File: src/rtl/commit_unit_mw_pkg.sv
`default_nettype none
// ============================================================================
// commit_unit_mw_pkg : instruction ids, widths and FSM encoding for commit
// Revision: 1.0
// ============================================================================
package commit_unit_mw_pkg;

    localparam int InstrIdWidth = 6;
    localparam int AddrWidth    = 32;
    localparam int InstrBytes   = 4;

    localparam logic TRUE  = 1'b1;
    localparam logic FALSE = 1'b0;
    localparam logic ZERO  = 1'b0;

    // Ids are ordered so every class is a contiguous range
    localparam logic [InstrIdWidth-1:0] LB    = 6'd0;
    localparam logic [InstrIdWidth-1:0] LH    = 6'd1;
    localparam logic [InstrIdWidth-1:0] LW    = 6'd2;
    localparam logic [InstrIdWidth-1:0] LBU   = 6'd3;
    localparam logic [InstrIdWidth-1:0] LHU   = 6'd4;
    localparam logic [InstrIdWidth-1:0] SB    = 6'd5;
    localparam logic [InstrIdWidth-1:0] SH    = 6'd6;
    localparam logic [InstrIdWidth-1:0] SW    = 6'd7;
    localparam logic [InstrIdWidth-1:0] LUI   = 6'd8;
    localparam logic [InstrIdWidth-1:0] AUIPC = 6'd9;
    localparam logic [InstrIdWidth-1:0] JAL   = 6'd10;
    localparam logic [InstrIdWidth-1:0] JALR  = 6'd11;
    localparam logic [InstrIdWidth-1:0] BEQ   = 6'd12;
    localparam logic [InstrIdWidth-1:0] BNE   = 6'd13;
    localparam logic [InstrIdWidth-1:0] BLT   = 6'd14;
    localparam logic [InstrIdWidth-1:0] BGE   = 6'd15;
    localparam logic [InstrIdWidth-1:0] BLTU  = 6'd16;
    localparam logic [InstrIdWidth-1:0] BGEU  = 6'd17;
    localparam logic [InstrIdWidth-1:0] ADDI  = 6'd18;
    localparam logic [InstrIdWidth-1:0] AND   = 6'd36;

    typedef enum logic [0:0] {
        IDLE  = 1'b0,
        FLUSH = 1'b1
    } state_t;

    function automatic logic id_in(input logic [InstrIdWidth-1:0] id,
                                   input logic [InstrIdWidth-1:0] lo,
                                   input logic [InstrIdWidth-1:0] hi);
        return (id >= lo) && (id <= hi);
    endfunction

endpackage
`default_nettype wire

File: src/rtl/commit_lane_decode.sv
`default_nettype none
// ============================================================================
// commit_lane_decode : combinational classifier for one ROB-head lane
// Revision: 1.0
// ============================================================================
module commit_lane_decode
    import commit_unit_mw_pkg::*;
(
    input  logic [InstrIdWidth-1:0] instr_id,
    input  logic                    jump_en,
    input  logic                    bp,
    input  logic [AddrWidth-1:0]    jump_a,
    input  logic [AddrWidth-1:0]    pc,
    output logic                    wr_reg,
    output logic                    is_ctrl,
    output logic                    is_cond,
    output logic                    is_store,
    output logic                    mispred,
    output logic [AddrWidth-1:0]    target
);

    assign wr_reg   = (instr_id <= LHU) || id_in(instr_id, LUI, JALR) || (instr_id >= ADDI);
    assign is_ctrl  = id_in(instr_id, JAL, BGEU);
    assign is_cond  = is_ctrl && (instr_id >= BEQ);
    assign is_store = id_in(instr_id, SB, SW);
    assign mispred  = is_ctrl && (bp != jump_en);

    // Predicted taken but fell through: resume at the sequential successor
    assign target   = bp ? (pc + AddrWidth'(InstrBytes)) : jump_a;

endmodule
`default_nettype wire

File: src/rtl/commit_unit_mw.sv
`default_nettype none
// ============================================================================
// commit_unit_mw : multi-width in-order retire with hazard-limited groups
// Revision: 1.0
// ============================================================================
module commit_unit_mw
    import commit_unit_mw_pkg::*;
#(
    parameter int COMMIT_WIDTH = 2,
    parameter int FLUSH_CYCLES = 1,
    parameter int CNT_WIDTH    = 32
) (
    input  logic                                   clk_in,
    input  logic                                   rst_in,
    input  logic                                   rdy_in,
    input  logic [COMMIT_WIDTH-1:0]                rob_valid_in,
    input  logic [COMMIT_WIDTH*InstrIdWidth-1:0]   instr_id_in,
    input  logic [COMMIT_WIDTH-1:0]                jump_en_in,
    input  logic [COMMIT_WIDTH-1:0]                bp_in,
    input  logic [COMMIT_WIDTH*AddrWidth-1:0]      jump_a_in,
    input  logic [COMMIT_WIDTH*AddrWidth-1:0]      pc_in,
    output logic [$clog2(COMMIT_WIDTH+1)-1:0]      rob_pop_cnt_out,
    output logic [COMMIT_WIDTH-1:0]                commit_to_regfile_en_out,
    output logic                                   commit_to_lsb_w_en_out,
    output logic                                   commit_to_pc_en_out,
    output logic [AddrWidth-1:0]                   commit_to_pc_out,
    output logic                                   commit_to_if_en_out,
    output logic [AddrWidth-1:0]                   commit_to_if_pc_out,
    output logic                                   commit_to_if_bpres_out,
    output logic                                   clear_branch_out,
    output logic [CNT_WIDTH-1:0]                   perf_commit_cnt_out,
    output logic [CNT_WIDTH-1:0]                   perf_branch_cnt_out,
    output logic [CNT_WIDTH-1:0]                   perf_mispred_cnt_out
);

    localparam int PopW      = $clog2(COMMIT_WIDTH + 1);
    localparam int FlushCntW = 3;

    logic [COMMIT_WIDTH-1:0] wr_reg_v;
    logic [COMMIT_WIDTH-1:0] is_ctrl_v;
    logic [COMMIT_WIDTH-1:0] is_cond_v;
    logic [COMMIT_WIDTH-1:0] is_store_v;
    logic [COMMIT_WIDTH-1:0] mispred_v;
    logic [AddrWidth-1:0]    target_v [COMMIT_WIDTH];

    genvar k;
    generate
        for (k = 0; k < COMMIT_WIDTH; k++) begin : g_lane
            commit_lane_decode u_dec (
                .instr_id (instr_id_in[k*InstrIdWidth +: InstrIdWidth]),
                .jump_en  (jump_en_in[k]),
                .bp       (bp_in[k]),
                .jump_a   (jump_a_in[k*AddrWidth +: AddrWidth]),
                .pc       (pc_in[k*AddrWidth +: AddrWidth]),
                .wr_reg   (wr_reg_v[k]),
                .is_ctrl  (is_ctrl_v[k]),
                .is_cond  (is_cond_v[k]),
                .is_store (is_store_v[k]),
                .mispred  (mispred_v[k]),
                .target   (target_v[k])
            );
        end
    endgenerate

    state_t                 state, state_nxt;
    logic [FlushCntW-1:0]   flush_cnt, flush_cnt_nxt;

    logic [COMMIT_WIDTH-1:0] take;
    logic [PopW-1:0]         pop;
    logic                    stop;
    logic                    store_seen;

    // Contiguous prefix of valid lanes, cut after a control op or before a 2nd store
    always_comb begin
        take       = '0;
        pop        = '0;
        stop       = FALSE;
        store_seen = FALSE;
        if (state == IDLE && rdy_in) begin
            for (int i = 0; i < COMMIT_WIDTH; i++) begin
                if (!stop) begin
                    if (!rob_valid_in[i] || (is_store_v[i] && store_seen)) begin
                        stop = TRUE;
                    end else begin
                        take[i]    = TRUE;
                        pop        = PopW'(i + 1);
                        store_seen = store_seen | is_store_v[i];
                        if (is_ctrl_v[i]) begin
                            stop = TRUE;
                        end
                    end
                end
            end
        end
    end

    assign rob_pop_cnt_out = pop;

    logic                 redirect;
    logic [AddrWidth-1:0] redirect_pc;
    logic                 upd;
    logic [AddrWidth-1:0] upd_pc;
    logic                 upd_res;
    logic                 st_rel;

    always_comb begin
        redirect    = FALSE;
        redirect_pc = '0;
        upd         = FALSE;
        upd_pc      = '0;
        upd_res     = FALSE;
        st_rel      = FALSE;
        for (int i = 0; i < COMMIT_WIDTH; i++) begin
            if (take[i]) begin
                if (mispred_v[i]) begin
                    redirect    = TRUE;
                    redirect_pc = target_v[i];
                end
                if (is_cond_v[i]) begin
                    upd     = TRUE;
                    upd_pc  = pc_in[i*AddrWidth +: AddrWidth];
                    upd_res = jump_en_in[i];
                end
                if (is_store_v[i]) begin
                    st_rel = TRUE;
                end
            end
        end
    end

    always_comb begin
        state_nxt     = state;
        flush_cnt_nxt = flush_cnt;
        case (state)
            IDLE: begin
                if (redirect) begin
                    state_nxt     = FLUSH;
                    flush_cnt_nxt = FlushCntW'(FLUSH_CYCLES - 1);
                end
            end
            FLUSH: begin
                if (rdy_in) begin
                    if (flush_cnt == '0) begin
                        state_nxt = IDLE;
                    end else begin
                        flush_cnt_nxt = flush_cnt - 1'b1;
                    end
                end
            end
            default: state_nxt = IDLE;
        endcase
    end

    always_ff @(posedge clk_in or negedge rst_in) begin
        if (!rst_in) begin
            state     <= IDLE;
            flush_cnt <= '0;
        end else begin
            state     <= state_nxt;
            flush_cnt <= flush_cnt_nxt;
        end
    end

    assign clear_branch_out = (state == FLUSH);

    always_ff @(posedge clk_in or negedge rst_in) begin
        if (!rst_in) begin
            commit_to_regfile_en_out <= '0;
            commit_to_lsb_w_en_out   <= ZERO;
            commit_to_pc_en_out      <= ZERO;
            commit_to_pc_out         <= '0;
            commit_to_if_en_out      <= ZERO;
            commit_to_if_pc_out      <= '0;
            commit_to_if_bpres_out   <= ZERO;
            perf_commit_cnt_out      <= '0;
            perf_branch_cnt_out      <= '0;
            perf_mispred_cnt_out     <= '0;
        end else begin
            commit_to_regfile_en_out <= take & wr_reg_v;
            commit_to_lsb_w_en_out   <= st_rel;
            commit_to_pc_en_out      <= redirect;
            commit_to_pc_out         <= redirect_pc;
            commit_to_if_en_out      <= upd;
            commit_to_if_pc_out      <= upd_pc;
            commit_to_if_bpres_out   <= upd_res;
            // take is empty when stalled or flushing, so these hold naturally
            perf_commit_cnt_out      <= perf_commit_cnt_out + CNT_WIDTH'(pop);
            perf_branch_cnt_out      <= perf_branch_cnt_out + CNT_WIDTH'(upd);
            perf_mispred_cnt_out     <= perf_mispred_cnt_out + CNT_WIDTH'(redirect);
        end
    end

endmodule
`default_nettype wire

File: config.mk
export PLATFORM = asap7
export DESIGN_NAME = commit_unit_mw
export DESIGN_NICKNAME = d
export VERILOG_FILES = /design/src/rtl/commit_unit_mw_pkg.sv /design/src/rtl/commit_lane_decode.sv /design/src/rtl/commit_unit_mw.sv
export SDC_FILE = /design/constraint.sdc
export NUM_CORES = 1
export LEC_CHECK = 0
export ABC_AREA = 1
export BUFFER_PORTS_ARGS = -buffer_cell BUFx2_ASAP7_75t_R
export CORE_ASPECT_RATIO = 1.2
export CORE_UTILIZATION = 56
export CORNER = BC
export CTS_CLUSTER_SIZE = 24
export DETAILED_ROUTE_END_ITERATION = 6
export PLACE_DENSITY = 0.82
export SKIP_CTS_REPAIR_TIMING = 1
export SLEW_MARGIN = 10
export SYNTH_ARGS = -nofsm -noshare
export SYNTH_HDL_FRONTEND = slang
export SYNTH_HIERARCHICAL = 1
export SYNTH_MINIMUM_KEEP_SIZE = 0
export SYNTH_SLANG_ARGS = --single-unit
File: constraint.sdc
# times in ps, capacitances in fF
create_clock -name clk_in -period 400 [get_ports clk_in]
set_input_delay 80 -clock clk_in [delete_from_list [all_inputs] [get_ports clk_in]]
set_output_delay 80 -clock clk_in [all_outputs]
set_load 2 [all_outputs]
### Word-level counts from Yosys, hierarchy flattened

Index checks and enable logic that the tools add are counted.

| storage, ports and cells | value |
|---|---|
| flip-flop bits (word level) | 170 |
| input port bits | 149 |
| word-level logic and storage cells | 110 |

| operators by class | value |
|---|---|
| $add $sub $neg | 6 |
| order comparisons | 18 |
| equal/unequal tests | 5 |
| muxes and demuxes | 47 |
| bitwise operators | 2 |
| reductions and logical operators | 20 |

Operator list:

| kind | number |
|---|---|
| 32-bit 2-to-1 mux | 10 |
| 32-bit by 1-bit adder with 32-bit output | 2 |
| 32-bit by 3-bit adder with 32-bit output, second input constant | 2 |
| 6-bit by 4-bit >= comparator with 1-bit output, second input constant | 6 |
| 32-bit by 2-bit adder with 32-bit output | 1 |
| 1-bit 2-to-1 mux | 28 |
| 6-bit by 3-bit less-or-equal comparator with 1-bit output, second input constant | 4 |
| 6-bit by 3-bit >= comparator with 1-bit output, second input constant | 2 |
| 6-bit by 5-bit >= comparator with 1-bit output, second input constant | 2 |
| 6-bit by 4-bit less-or-equal comparator with 1-bit output, second input constant | 2 |
| 6-bit by 5-bit less-or-equal comparator with 1-bit output, second input constant | 2 |
| 1-bit logical AND | 12 |
| 3-bit 2-to-1 mux | 3 |
| 2-bit 2-to-1 mux | 4 |
| 2-bit != test, second input constant | 3 |
| 3-bit one-hot mux with 2 select lines | 1 |
| 1-bit logical OR | 5 |
| 3-bit zero test | 1 |
| 3-bit AND reduction | 1 |
| 3-bit by 1-bit subtractor with 3-bit output, second input constant | 1 |
| 2-bit AND | 1 |
| 1-bit != test | 2 |
| 1-bit one-hot mux with 2 select lines | 1 |
| 1-bit zero test | 1 |
| 1-bit inverter | 1 |

### Longest topological paths before layout

Gate-level depths: netlist of run 1.

| logic depth | value |
|---|---|
| depth after elaboration | 14 |
| mapped depth | 17 |
| mapped depth without buffers | 16 |

### Hierarchy

The synthesis of run 1 kept the hierarchy.

By module, submodules not included:

| module | instances | cells an instance | area each (um^2) |
|---|---|---|---|
| commit_unit_mw | 1 | 881 | 128.523 |
| commit_lane_decode | 2 | 256 | 24.305 |

### Worst setup path before layout of run 1

No wires, ideal clock.

| timing path | value |
|---|---|
| path kind | input-to-reg |
| start | in instr_id_in[10] |
| end | reg perf_commit_cnt_out[28] |
| arrival time | 370.7 ps |
| required time | 385.3 ps |
| setup slack | 14.6 ps |
| cell stages on the path | 16 |
| buffers on the path | 1 |
| cell sequence | NOR2x1 AND2x2 OA211x2 BUFx2 NAND2x1 OAI21x1 INVx4 NAND2x1 INVx1 FAx1 OR3x1 NOR2x1 AND3x1 AND2x2 AND4x1 XOR2x2 |

| on the way | value |
|---|---|
| cells in the longest elaborated chain, start to end | 8 |
| elaborated cells on any way between the ends | 9 |
| those cells by class | add/sub: 1; order compare: 2; mux: 3; reduce/logical: 3 |

RTL lines:

| what | RTL line | text |
|---|---|---|
| start, declared | commit_unit_mw.sv:17 | `input logic [COMMIT_WIDTH*InstrIdWidth-1:0] instr_id_in,` |
| 6-bit by 3-bit >= comparator with 1-bit output or 6-bit by 3-bit less-or-equal comparator with 1-bit output (tied branches) | commit_unit_mw_pkg.sv:46 | `return (id >= lo) && (id <= hi);` |
| 1-bit logical AND (*) | commit_unit_mw_pkg.sv:46 |  |
| named net is_store_v[1] | commit_unit_mw.sv:42 | `logic [COMMIT_WIDTH-1:0] is_store_v;` |
| 1-bit logical AND (*) | commit_unit_mw.sv:82 | `if (!rob_valid_in[i] \|\| (is_store_v[i] && store_seen)) begin` |
| 1-bit logical OR (*) | commit_unit_mw.sv:82 |  |
| 2-bit 2-to-1 mux (*) | commit_unit_mw.sv:82 |  |
| 2-bit 2-to-1 mux (*) | commit_unit_mw.sv:81 | `if (!stop) begin` |
| 2-bit 2-to-1 mux (*) | commit_unit_mw.sv:79 | `if (state == IDLE && rdy_in) begin` |
| named net rob_pop_cnt_out[1] | commit_unit_mw.sv:22 | `output logic [$clog2(COMMIT_WIDTH+1)-1:0] rob_pop_cnt_out,` |
| 32-bit by 2-bit adder with 32-bit output (*) | commit_unit_mw.sv:187 | `perf_commit_cnt_out <= perf_commit_cnt_out + CNT_WIDTH'(pop);` |
| end signal, assigned | commit_unit_mw.sv:187 |  |
| end, declared | commit_unit_mw.sv:31 | `output logic [CNT_WIDTH-1:0] perf_commit_cnt_out,` |

Mark *: on every way through the listed nets, which the timed path passes. The rest lies on a longest branch.
A chain may end at the register's enable or synchronous reset.

### Final worst setup path of run 1

| timing path | value |
|---|---|
| start | in instr_id_in[11] |
| end | reg perf_commit_cnt_out[28] |

| on the way | value |
|---|---|
| cells in the longest elaborated chain, start to end | 8 |
| elaborated cells on any way between the ends | 9 |
| those cells by class | add/sub: 1; order compare: 2; mux: 3; reduce/logical: 3 |

RTL lines:

| what | RTL line |
|---|---|
| 6-bit by 3-bit >= comparator with 1-bit output or 6-bit by 3-bit less-or-equal comparator with 1-bit output (tied branches) | commit_unit_mw_pkg.sv:46 |
| 1-bit logical AND (*) | commit_unit_mw_pkg.sv:46 |
| named net is_store_v[1] | commit_unit_mw.sv:42 |
| 1-bit logical AND (*) | commit_unit_mw.sv:82 |
| 1-bit logical OR (*) | commit_unit_mw.sv:82 |
| 2-bit 2-to-1 mux (*) | commit_unit_mw.sv:82 |
| 2-bit 2-to-1 mux (*) | commit_unit_mw.sv:81 |
| 2-bit 2-to-1 mux (*) | commit_unit_mw.sv:79 |
| 32-bit by 2-bit adder with 32-bit output (*) | commit_unit_mw.sv:187 |

Marked as above.

==> metrics, run 1 <==
crit path from=instr_id_in[11]; CP arrival=381 ps; most common cell in the netlist=INVx1; Avg WL per Cell=2.076 um; FILL cells=1661; Hold Path Cell Cnt=2; total number of vias=13416; Peak supply drop=0.005249 V; boundary pin count=318; Synth top cells by count=INVx1, DFFASRHQNx1, NAND2x1, NOR2x1, AND3x1; area grow syn2layout=21.93%; Final Setup Violations=0; H-Tree Depth=4; Worst setup EP type=register; Required @ worst endpoint=445 ps; Compound-Gate Fraction of Synth Area=0.1125; Hold Worst Slack=28.18 ps; simple-gate share of the synthesized area=0.3371; Die H=21.48 um; CP Launch Type=primary input; Leak=119.5 nW; Remaining Overflow, GRT=0; Final Cycle Share=0.8389; Seq/Total Area, Yosys=0.3638; Cell Area, Synth=177.1 um2; Slew headroom=0.4684; Yosys top cell area share=0.3638; CP peak stage delay=31 ps; clk_skew=4.744 ps; core area=310.6 um2; RSZ-0062 raised after global routing=false; Tmin final=335.6 ps; clock sink count=170; Clock Path Buffers=2; Avg Inst Size Synth=0.1272 um2; largest family of logic cells by synthesized area=simple AND/OR/NAND/NOR gates; Die Width=18.24 um; Netlist cell types=38; worst r2r path cells=11; share of cells above drive strength 1=0.3134; CTS Buf Count=17; Synth area leader=DFFASRHQNx1; vias in the first global route=12810; HP Start=pc_in[33]; gpl congestion=0.5929; Post-synth ARST share=1.000; CP Class=in2reg; DRT iter0 DRCs=265; drt drc=0; status=complete, no violations; Port Buffers=317; Critical Path Slowest Stage Cell=OA211x2; Adder-Cell Fraction of Synth Area=0.001152; YS warnings=34; final core occ=0.6954; worst path cell trace=BUFx2 > NOR2x1 > AND2x2 > OA211x2 > NAND2x1 > OAI21x1 > INVx4 > NAND2x1 > INVx1 > FAx1 > OR3x1 > NOR2x1 > AND3x1 > AND2x2 > AND4x1 > XOR2x2; xor-xnor portion of the synthesized cell area=0.1018; Post-Syn Instances=1393; initial core utilization=0.5704; predominant post-synthesis flop cell=DFFASRHQNx1; aggregate global-route resource usage=0.1317; slew at the pin closest to its max-slew limit=170.1 ps; total power draw=1.552 mW; max-cap viol count=0; Final Max Tran Viols=0; antenna diode count=0; setup_tns=0 ps; clk root buf=BUFx4; Core Rows=71; worst-path maximum fanout=7; top cells by area, synth=DFFASRHQNx1, XOR2x2, NAND2x1, NOR2x1, INVx1; fmax=2980 MHz; worst flop-to-flop path startpoint=clear_branch_out; TritonRoute pass-1 iters=4; Yosys reg bits=170; nets@finish=2030; routed vias/inst=6.596; Routed Antenna Nets=0; dpl hpwl=3511 um; power per cell area=7185 nW/um2; CTS tree=built; die footprint=391.7 um2; largest net degree at the start of global routing=63; number of failing hold endpoints at the final stage=0; Clk pin slew, worst setup/hold paths=15 ps; Skew-Pair Late Insertion Delay=65 ps; Routed WL=4222 um; Hold Crit Class=in2reg; first-pass GRT wire length=6533 um
-- routing by layer --
metal / up-vias / GRT usage / wire length (um)
M6: 2 / 0 / 0
M4: 186 / 0.04788 / 588
M2: 7096 / 0.2706 / 1241
M5: 2 / 0.03645 / 183
M1: 5115 / - / -
M7: - / 0 / 0
M3: 1015 / 0.2864 / 2208
-- placed cells by master (no fill, tap or decap), drive strengths merged --
cell type,n
XOR2,108
OA22,2
OA21,15
OAI22,1
DFFASRHQN,170
AOI21,29
NOR2,157
AND5,5
OR3,2
AND4,14
OR5,2
NAND3,37
INV,286
AO22,6
AO32,1
OR4,10
NAND2,181
AOI22,2
AND3,115
XNOR2,4
CKINVDC,1
OR2,2
AO21,106
FA,1
OAI21,33
NOR3,17
BUF,356
AND2,57
TIEHI,170
OA211,2
-- final cells by class --
class | instances | area (um2) | area share
Clock buffer | 23 | 4.272 | 0.01978
Inverter | 279 | 12.28 | 0.05684
Timing Repair Buffer | 333 | 24.58 | 0.1138
Clock inverter | 8 | 0.9331 | 0.004321
Tie cell | 170 | 7.436 | 0.03443
Sequential cell | 170 | 64.44 | 0.2984
Multi-Input combinational cell | 909 | 97.89 | 0.4532
Tap cell | 142 | 4.141 | 0.01917
-- worst max-delay path, delay by kind of cell --
family | cells | cell delay (ps)
and+or+nand+nor | 9 | 165
AOI/OAI and AO/OA | 2 | 51
buffers and inverters | 3 | 36
xor gates and xnor gates | 1 | 24
adders and majority gates | 1 | 19
-- worst paths after layout --
| kind | to | slack, ps |
|---|---|---|
| max | perf_commit_cnt_out[28] | 64 |
| min | commit_to_if_pc_out[1] | 28 |
| max reg2reg | perf_commit_cnt_out[28] | 98 |
| min reg2reg | flush_cnt[2] | 41 |
| max in group asynchronous | commit_to_if_pc_out[29] | 260 |
| min in group asynchronous | perf_mispred_cnt_out[21] | 29 |
-- state kept, by name (all words and copies together) (netlist names) --
name,count
perf_commit_cnt_out,32
commit_to_pc_out,32
commit_to_if_en_out,1
clear_branch_out,1
perf_branch_cnt_out,32
commit_to_if_bpres_out,1
commit_to_lsb_w_en_out,1
commit_to_regfile_en_out,2
perf_mispred_cnt_out,32
flush_cnt,3
commit_to_if_pc_out,32
commit_to_pc_en_out,1
-- stage by stage --
step / instance area (um2) / setup WS (ps) / instances
global placement: 210.8 / 13.80 / 2003
detailed placement: 210.8 / 7.077 / 2003
floorplan: 184.5 / 14.60 / 1562
global route: 216.0 / 59.93 / 2034
CTS: 216.0 / 69.51 / 2034
finish: 216.0 / 64.44 / 2034
-- report_power, final --
part	switching [mW]	internal [mW]
logic	0.253	0.199
registers	0.0489	0.492
clock network	0.253	0.305
-- logic make-up (layout without fill, tap and decap cells) --
| family | after synthesis | after routing |
|---|---|---|
| AND/OR/NAND/NOR | 599 | 599 |
| adder cells (fa/ha/maj) | 1 | 1 |
| XOR/XNOR | 112 | 112 |
| buffers and inverters | 313 | 643 |
| AO/OA/AOI/OAI | 197 | 197 |
| flip-flops | 170 | 170 |
| other | 1 | 170 |
No activity file was read; power rests on OpenSTA's default activity.
==> run 2: changes to the inputs <==
clock period = 315 ps   (was 400 ps; I/O delays follow)
==> metrics, run 2 (same netlist as run 1, synthesis figures left out) <==
clk_skew=3.565 ps (was 4.744 ps); worst path cell trace=BUFx2 > NOR2x2 > AND2x2 > OA211x2 > NAND2x2 > OAI21x1 > OAI21x1 > NOR2x1 > FAx1 > OR3x1 > NOR2x1 > AND3x1 > AND2x4 > NAND3x2 > NOR2x1 > XOR2x2 (was BUFx2 > NOR2x1 > AND2x2 > OA211x2 > NAND2x1 > OAI21x1 > INVx4 > NAND2x1 > INVx1 > FAx1 > OR3x1 > NOR2x1 > AND3x1 > AND2x2 > AND4x1 > XOR2x2); core area=310.6 um2 (unchanged); Peak supply drop=0.008809 V (was 0.005249 V); CP Launch Type=primary input (unchanged); status=complete, no violations (unchanged); Worst setup EP type=register (unchanged); share of cells above drive strength 1=0.3255 (was 0.3134); FILL cells=1684 (was 1661); RSZ-0062 raised after global routing=false (unchanged); routed vias/inst=6.580 (was 6.596); commonest non-fill, non-tap cell in the layout=BUFx2 (unchanged); Hold Path Cell Cnt=2 (unchanged); Reg area=64.44 um2 (unchanged); Final Setup Violations=0 (unchanged); CP peak stage delay=34 ps (was 31 ps); antenna diode count=0 (unchanged); H-Tree Depth=4 (unchanged); WHS Endpoint=commit_to_if_pc_out[1] (unchanged); aggregate global-route resource usage=0.1343 (was 0.1317); Die Width=18.24 um (unchanged); CTS tree=built (unchanged); Crit path top cell by count=NOR2x1; Core Rows=71 (unchanged); die footprint=391.7 um2 (unchanged); M3 Wirelength=2297 um (was 2208 um); Final Max Tran Viols=0 (unchanged); CP Class=in2reg (unchanged); slew at the pin closest to its max-slew limit=161.1 ps (was 170.1 ps); footprint of the multi-input gates=98.31 um2 (was 97.89 um2); CTS Buf Count=17 (unchanged); Slew headroom=0.4965 (was 0.4684); Top delay family on crit path=simple AND/OR/NAND/NOR gates (unchanged); Remaining Overflow, GRT=0 (unchanged); Die H=21.48 um (unchanged); Clk pin slew, worst setup/hold paths=14 ps (was 15 ps); Final Cycle Share=0.9216; largest net degree at the start of global routing=50 (was 63); boundary pin count=318 (unchanged); clock sink count=170 (unchanged); power per cell area=9001 nW/um2 (was 7185 nW/um2); fmax=3445 MHz; Skew-Pair Late Insertion Delay=64 ps (was 65 ps); RR Endpoint=perf_commit_cnt_out[28] (unchanged); commonest cells after routing, fill and taps aside=BUFx2, INVx1, DFFASRHQNx1, TIEHIx1, NAND2x1 (unchanged); area grow syn2layout=23.38% (was 21.93%); total number of vias=13549 (was 13416); initial core utilization=0.5704 (unchanged); Hold Crit Class=in2reg (unchanged); DRT iter0 DRCs=221 (was 265); worst flop-to-flop path startpoint=clear_branch_out (unchanged); worst r2r path cells=11 (unchanged); nets@finish=2057 (was 2030); placed insts=2030 (was 2003); Layout Cells excl Fill=2059 (was 2034); Clock Path Buffers=2 (unchanged); Routed Antenna Nets=0 (unchanged); gpl congestion=0.5983 (was 0.5929); first-pass GRT wire length=6631 um (was 6533 um); M4 routed WL=597 um (was 588 um); Tmin final=290.3 ps; Port Buffers=317 (unchanged); Required @ worst endpoint=361 ps (was 445 ps); CP bufs+invs=1 (was 3); Routed WL=4307 um (was 4222 um); HP Start=pc_in[33] (unchanged); final core occ=0.7037 (was 0.6954); DRT M2 WL=1207 um (was 1241 um); Avg WL per Cell=2.092 um (was 2.076 um); clk root buf=BUFx4 (unchanged); dpl hpwl=3586 um (was 3511 um); Critical Path Slowest Stage Cell=OA211x2 (unchanged); r2r setup slk=42 ps (was 98 ps); max-cap viol count=0 (unchanged); number of failing hold endpoints at the final stage=0 (unchanged); CP arrival=337 ps (was 381 ps); setup_tns=0 ps (unchanged); drt drc=0 (unchanged); vias in the first global route=13046 (was 12810); worst-path maximum fanout=7 (unchanged); Leak=122.9 nW (was 119.5 nW); crit path from=instr_id_in[11] (unchanged); TritonRoute pass-1 iters=4 (unchanged)
-- run 2: cell count changes in the layout (fill, tap and decap cells not counted), sizes merged --
cell,delta
CKINVDC,-1
BUF,+27
INV,-1
-- run 2: worst max path at each step --
stage / end / slack (ps) / cells past startpoint
5_1_grt: perf_commit_cnt_out[30] / 19 / 16
6_report: perf_commit_cnt_out[30] / 25 / 16
4_1_cts: perf_commit_cnt_out[30] / 28 / 16
3_5_place_dp: perf_commit_cnt_out[30] / -35 / 16
3_3_place_gp: perf_commit_cnt_out[28] / -30 / 16
2_1_floorplan: perf_commit_cnt_out[28] / -33 / 16
-- run 2: metrics by stage --
stage / total power, mW / hold WS [ps] / cell area, um2 / setup slack (ps)
after floorplan: 1.082 / 39.02 / 185.1 / -32.96
after global placement: 1.277 / 40.19 / 213.7 / -29.93
after detailed placement: 1.285 / 40.78 / 213.7 / -34.88
after CTS: 1.972 / 10.08 / 218.5 / 28.13
after global routing: 2.023 / 8.341 / 218.5 / 19.07
final: 1.967 / 11.99 / 218.5 / 24.69
-- run 2: cell type report --
class                           count  area share
Clock buffer                       23     0.01981
Clock inverter                      6    0.002135
Inverter                          279     0.05624
Multi-Input combinational cell    909      0.4499
Sequential cell                   170      0.2949
Tap cell                          142     0.01895
Tie cell                          170     0.03402
Timing Repair Buffer              360      0.1241
-- run 2: where the power goes --
part	internal, mW	leakage [nW]	total (mW)	switching, mW
logic	0.261	100	0.588	0.326
registers	0.625	18.2	0.687	0.0622
clock network	0.389	4.38	0.692	0.303
-- run 2: layer usage --
metal  vias up  GRT usage  share of wire
M7           -          0              0
M4         215    0.04677           0.14
M2        7170     0.2648           0.28
M3         996     0.2991           0.53
M5           2    0.04220          0.048
M6           0          0              0
M1        5166          -              -
==> run 3: changes to the inputs <==
ABC_AREA = unset   (was 1)
CORE_UTILIZATION = 55   (was 56)
==> metrics, run 3 <==
area grow syn2layout=24.72% (was 23.38%); CTS Buf Count=17 (unchanged); total power draw=1.803 mW (was 1.967 mW); aggregate global-route resource usage=0.1282 (was 0.1343); Yosys reg bits=170 (unchanged); worst flop-to-flop path startpoint=clear_branch_out (unchanged); Worst setup EP type=register (unchanged); die footprint=367.4 um2 (was 391.7 um2); Final Cycle Share=0.9763 (was 0.9216); clk root buf=BUFx4 (unchanged); CP arrival=354 ps (was 337 ps); Max Used Layer=M6; clk_skew=4.253 ps (was 3.565 ps); Clock Path Buffers=2 (unchanged); initial core utilization=0.5571 (was 0.5704); Hold Crit Class=in2reg (unchanged); power per cell area=8927 nW/um2 (was 9001 nW/um2); antenna diode count=0 (unchanged); Synth top cells by count=INVx1, DFFASRHQNx1, AND3x1, AO21x1, XNOR2x2 (was INVx1, DFFASRHQNx1, NAND2x1, NOR2x1, AND3x1); worst-path maximum fanout=6 (was 7); Top delay family on crit path=simple AND/OR/NAND/NOR gates (unchanged); Avg Inst Size Synth=0.1370 um2 (was 0.1272 um2); vias in the first global route=12005 (was 13046); fmax=3252 MHz (was 3445 MHz); Final Setup Violations=0 (unchanged); Post-Syn Instances=1182 (was 1393); clock sink count=170 (unchanged); largest net degree at the start of global routing=61 (was 50); placed insts=1795 (was 2030); Tmin final=307.5 ps (was 290.3 ps); Synth area leader=DFFASRHQNx1 (unchanged); Post-synth ARST share=1.000 (unchanged); core area=290.7 um2 (was 310.6 um2); DRT M2 WL=1146 um (was 1207 um); YS warnings=34 (unchanged); M4 routed WL=571 um (was 597 um); CP Launch Type=primary input (unchanged); CTS tree=built (unchanged); top cells by area, synth=DFFASRHQNx1, XNOR2x2, INVx1, AND3x1, OA31x2 (was DFFASRHQNx1, XOR2x2, NAND2x1, NOR2x1, INVx1); worst path cell trace=BUFx2 > OR4x1 > INVx1 > AND2x2 > AND3x4 > OR3x1 > AND3x1 > FAx1 > OR4x1 > OR4x1 > OR2x2 > OR5x1 > XNOR2x2 (was BUFx2 > NOR2x2 > AND2x2 > OA211x2 > NAND2x2 > OAI21x1 > OAI21x1 > NOR2x1 > FAx1 > OR3x1 > NOR2x1 > AND3x1 > AND2x4 > NAND3x2 > NOR2x1 > XOR2x2); Seq/Total Area, Yosys=0.3978 (was 0.3638); pre-CTS setup slack=-51.82 ps (was -34.88 ps); nets@finish=1826 (was 2057); total number of vias=12567 (was 13549); Cell Area, Synth=162.0 um2 (was 177.1 um2); M3 Wirelength=1994 um (was 2297 um); slew at the pin closest to its max-slew limit=173.7 ps (was 161.1 ps); Critical Path Slowest Stage Cell=OR4x1 (was OA211x2); Slew headroom=0.4570 (was 0.4965); Leak=114.2 nW (was 122.9 nW); Routed Antenna Nets=0 (unchanged); Avg WL per Cell=2.124 um (was 2.092 um); CP bufs+invs=2 (was 1); predominant post-synthesis flop cell=DFFASRHQNx1 (unchanged); CP Class=in2reg (unchanged); share of cells above drive strength 1=0.3937 (was 0.3255); drt drc=0 (unchanged); commonest non-fill, non-tap cell in the layout=BUFx2 (unchanged); status=complete, no violations (unchanged); Yosys top cell area share=0.3978 (was 0.3638); first-pass GRT wire length=6035 um (was 6631 um); CP peak stage delay=34 ps (about the same); DRT iter0 DRCs=280 (was 221); Remaining Overflow, GRT=0 (unchanged); Die H=20.80 um (was 21.48 um); TritonRoute pass-1 iters=4 (unchanged); commonest cells after routing, fill and taps aside=BUFx2, INVx1, DFFASRHQNx1, TIEHIx1, AND3x1 (was BUFx2, INVx1, DFFASRHQNx1, TIEHIx1, NAND2x1); Clk pin slew, worst setup/hold paths=12 ps (was 14 ps); Final Max Tran Viols=0 (unchanged); HP Start=pc_in[32] (was pc_in[33]); routed vias/inst=6.878 (was 6.580); gpl congestion=0.5813 (was 0.5983); Port Buffers=317 (unchanged); Netlist cell types=33 (was 38); RSZ-0062 raised after global routing=false (unchanged); final core occ=0.6949 (was 0.7037); Layout Cells excl Fill=1827 (was 2059); Peak supply drop=0.005819 V (was 0.008809 V); most common cell in the netlist=INVx1 (unchanged); number of failing hold endpoints at the final stage=0 (unchanged); boundary pin count=318 (unchanged); H-Tree Depth=4 (unchanged); Core Rows=69 (was 71); Skew-Pair Late Insertion Delay=64 ps (about the same); crit path from=instr_id_in[10] (was instr_id_in[11]); Die Width=17.67 um (was 18.24 um); Required @ worst endpoint=361 ps (about the same); Crit path top cell by count=OR4x1 (was NOR2x1); max-cap viol count=0 (unchanged); dpl hpwl=3178 um (was 3586 um); Routed WL=3880 um (was 4307 um); Setup WS post-layout=7.459 ps (was 24.69 ps)
## run 3: changes by cell type after synthesis, moves of 43 or more
cell / delta
NOR2x1: -123
XOR2x2: -84
XNOR2x2: +80
NAND2x1: -132
OA31x2: +43
INVx1: -55
## run 3: layer usage
metal / vias to the layer above / GRT usage
M6: 0 / 0
M2: 6596 / 0.2678
M7: - / 0
M3: 994 / 0.2749
M1: 4780 / -
M4: 195 / 0.04751
M5: 2 / 0.03441
## run 3: layout make-up
| class | count | area, um2 |
|---|---|---|
| fill | 1527 | 88.72 |
| clock buffer | 22 | 4.316 |
| inverter | 222 | 9.739 |
| sequential | 170 | 64.44 |
| tap | 138 | 4.024 |
| timing repair buffer | 364 | 27.76 |
| multi-input combinational | 731 | 82.95 |
| tie | 170 | 7.436 |
| clock inverter | 10 | 1.356 |
## run 3: logic make-up after synthesis
| group | synth area share |
|---|---|
| AO/OA/AOI/OAI | 0.1462 |
| XOR/XNOR | 0.1095 |
| adder cells (fa/ha/maj) | 0.001260 |
| buffers and inverters | 0.09046 |
| flip-flops | 0.3978 |
| other | 0.0002700 |
| AND/OR/NAND/NOR | 0.2545 |
## run 3: where the power goes
part	switching [mW]	internal, mW	total [mW]
clock	0.330	0.403	0.733
combinational	0.221	0.214	0.435
sequential	0.0478	0.588	0.636
## run 3: worst paths after layout
path                       slack [ps]  depth (start not counted)                  endpoint
max                                 7                         13   perf_commit_cnt_out[28]
min                                14                          2    commit_to_if_pc_out[0]
max reg2reg                        27                          8   perf_commit_cnt_out[28]
min reg2reg                        45                          2              flush_cnt[2]
max in group asynchronous         198                          2   commit_to_if_pc_out[31]
min in group asynchronous          18                          1  perf_mispred_cnt_out[18]
## run 3: through the flow
stage | hold WS, ps | cell area, um2 | setup TNS [ps]
after CTS | 10.91 | 202.0 | 0
final | 13.91 | 202.0 | 0
after floorplan | 43.03 | 169.5 | -230.9
after global routing | 10.46 | 202.0 | 0
after detailed placement | 44.56 | 196.3 | -367.4
after global placement | 44.69 | 196.3 | -337.5
## run 3: worst register-to-register path: stages (launching register included)
cell and delay, ps:
DFFASRHQNx1 51, AND3x1 35, AND3x1 28, FAx1 22, OR4x1 34, OR4x1 30
OR2x2 24, OR5x1 30, XNOR2x2 22
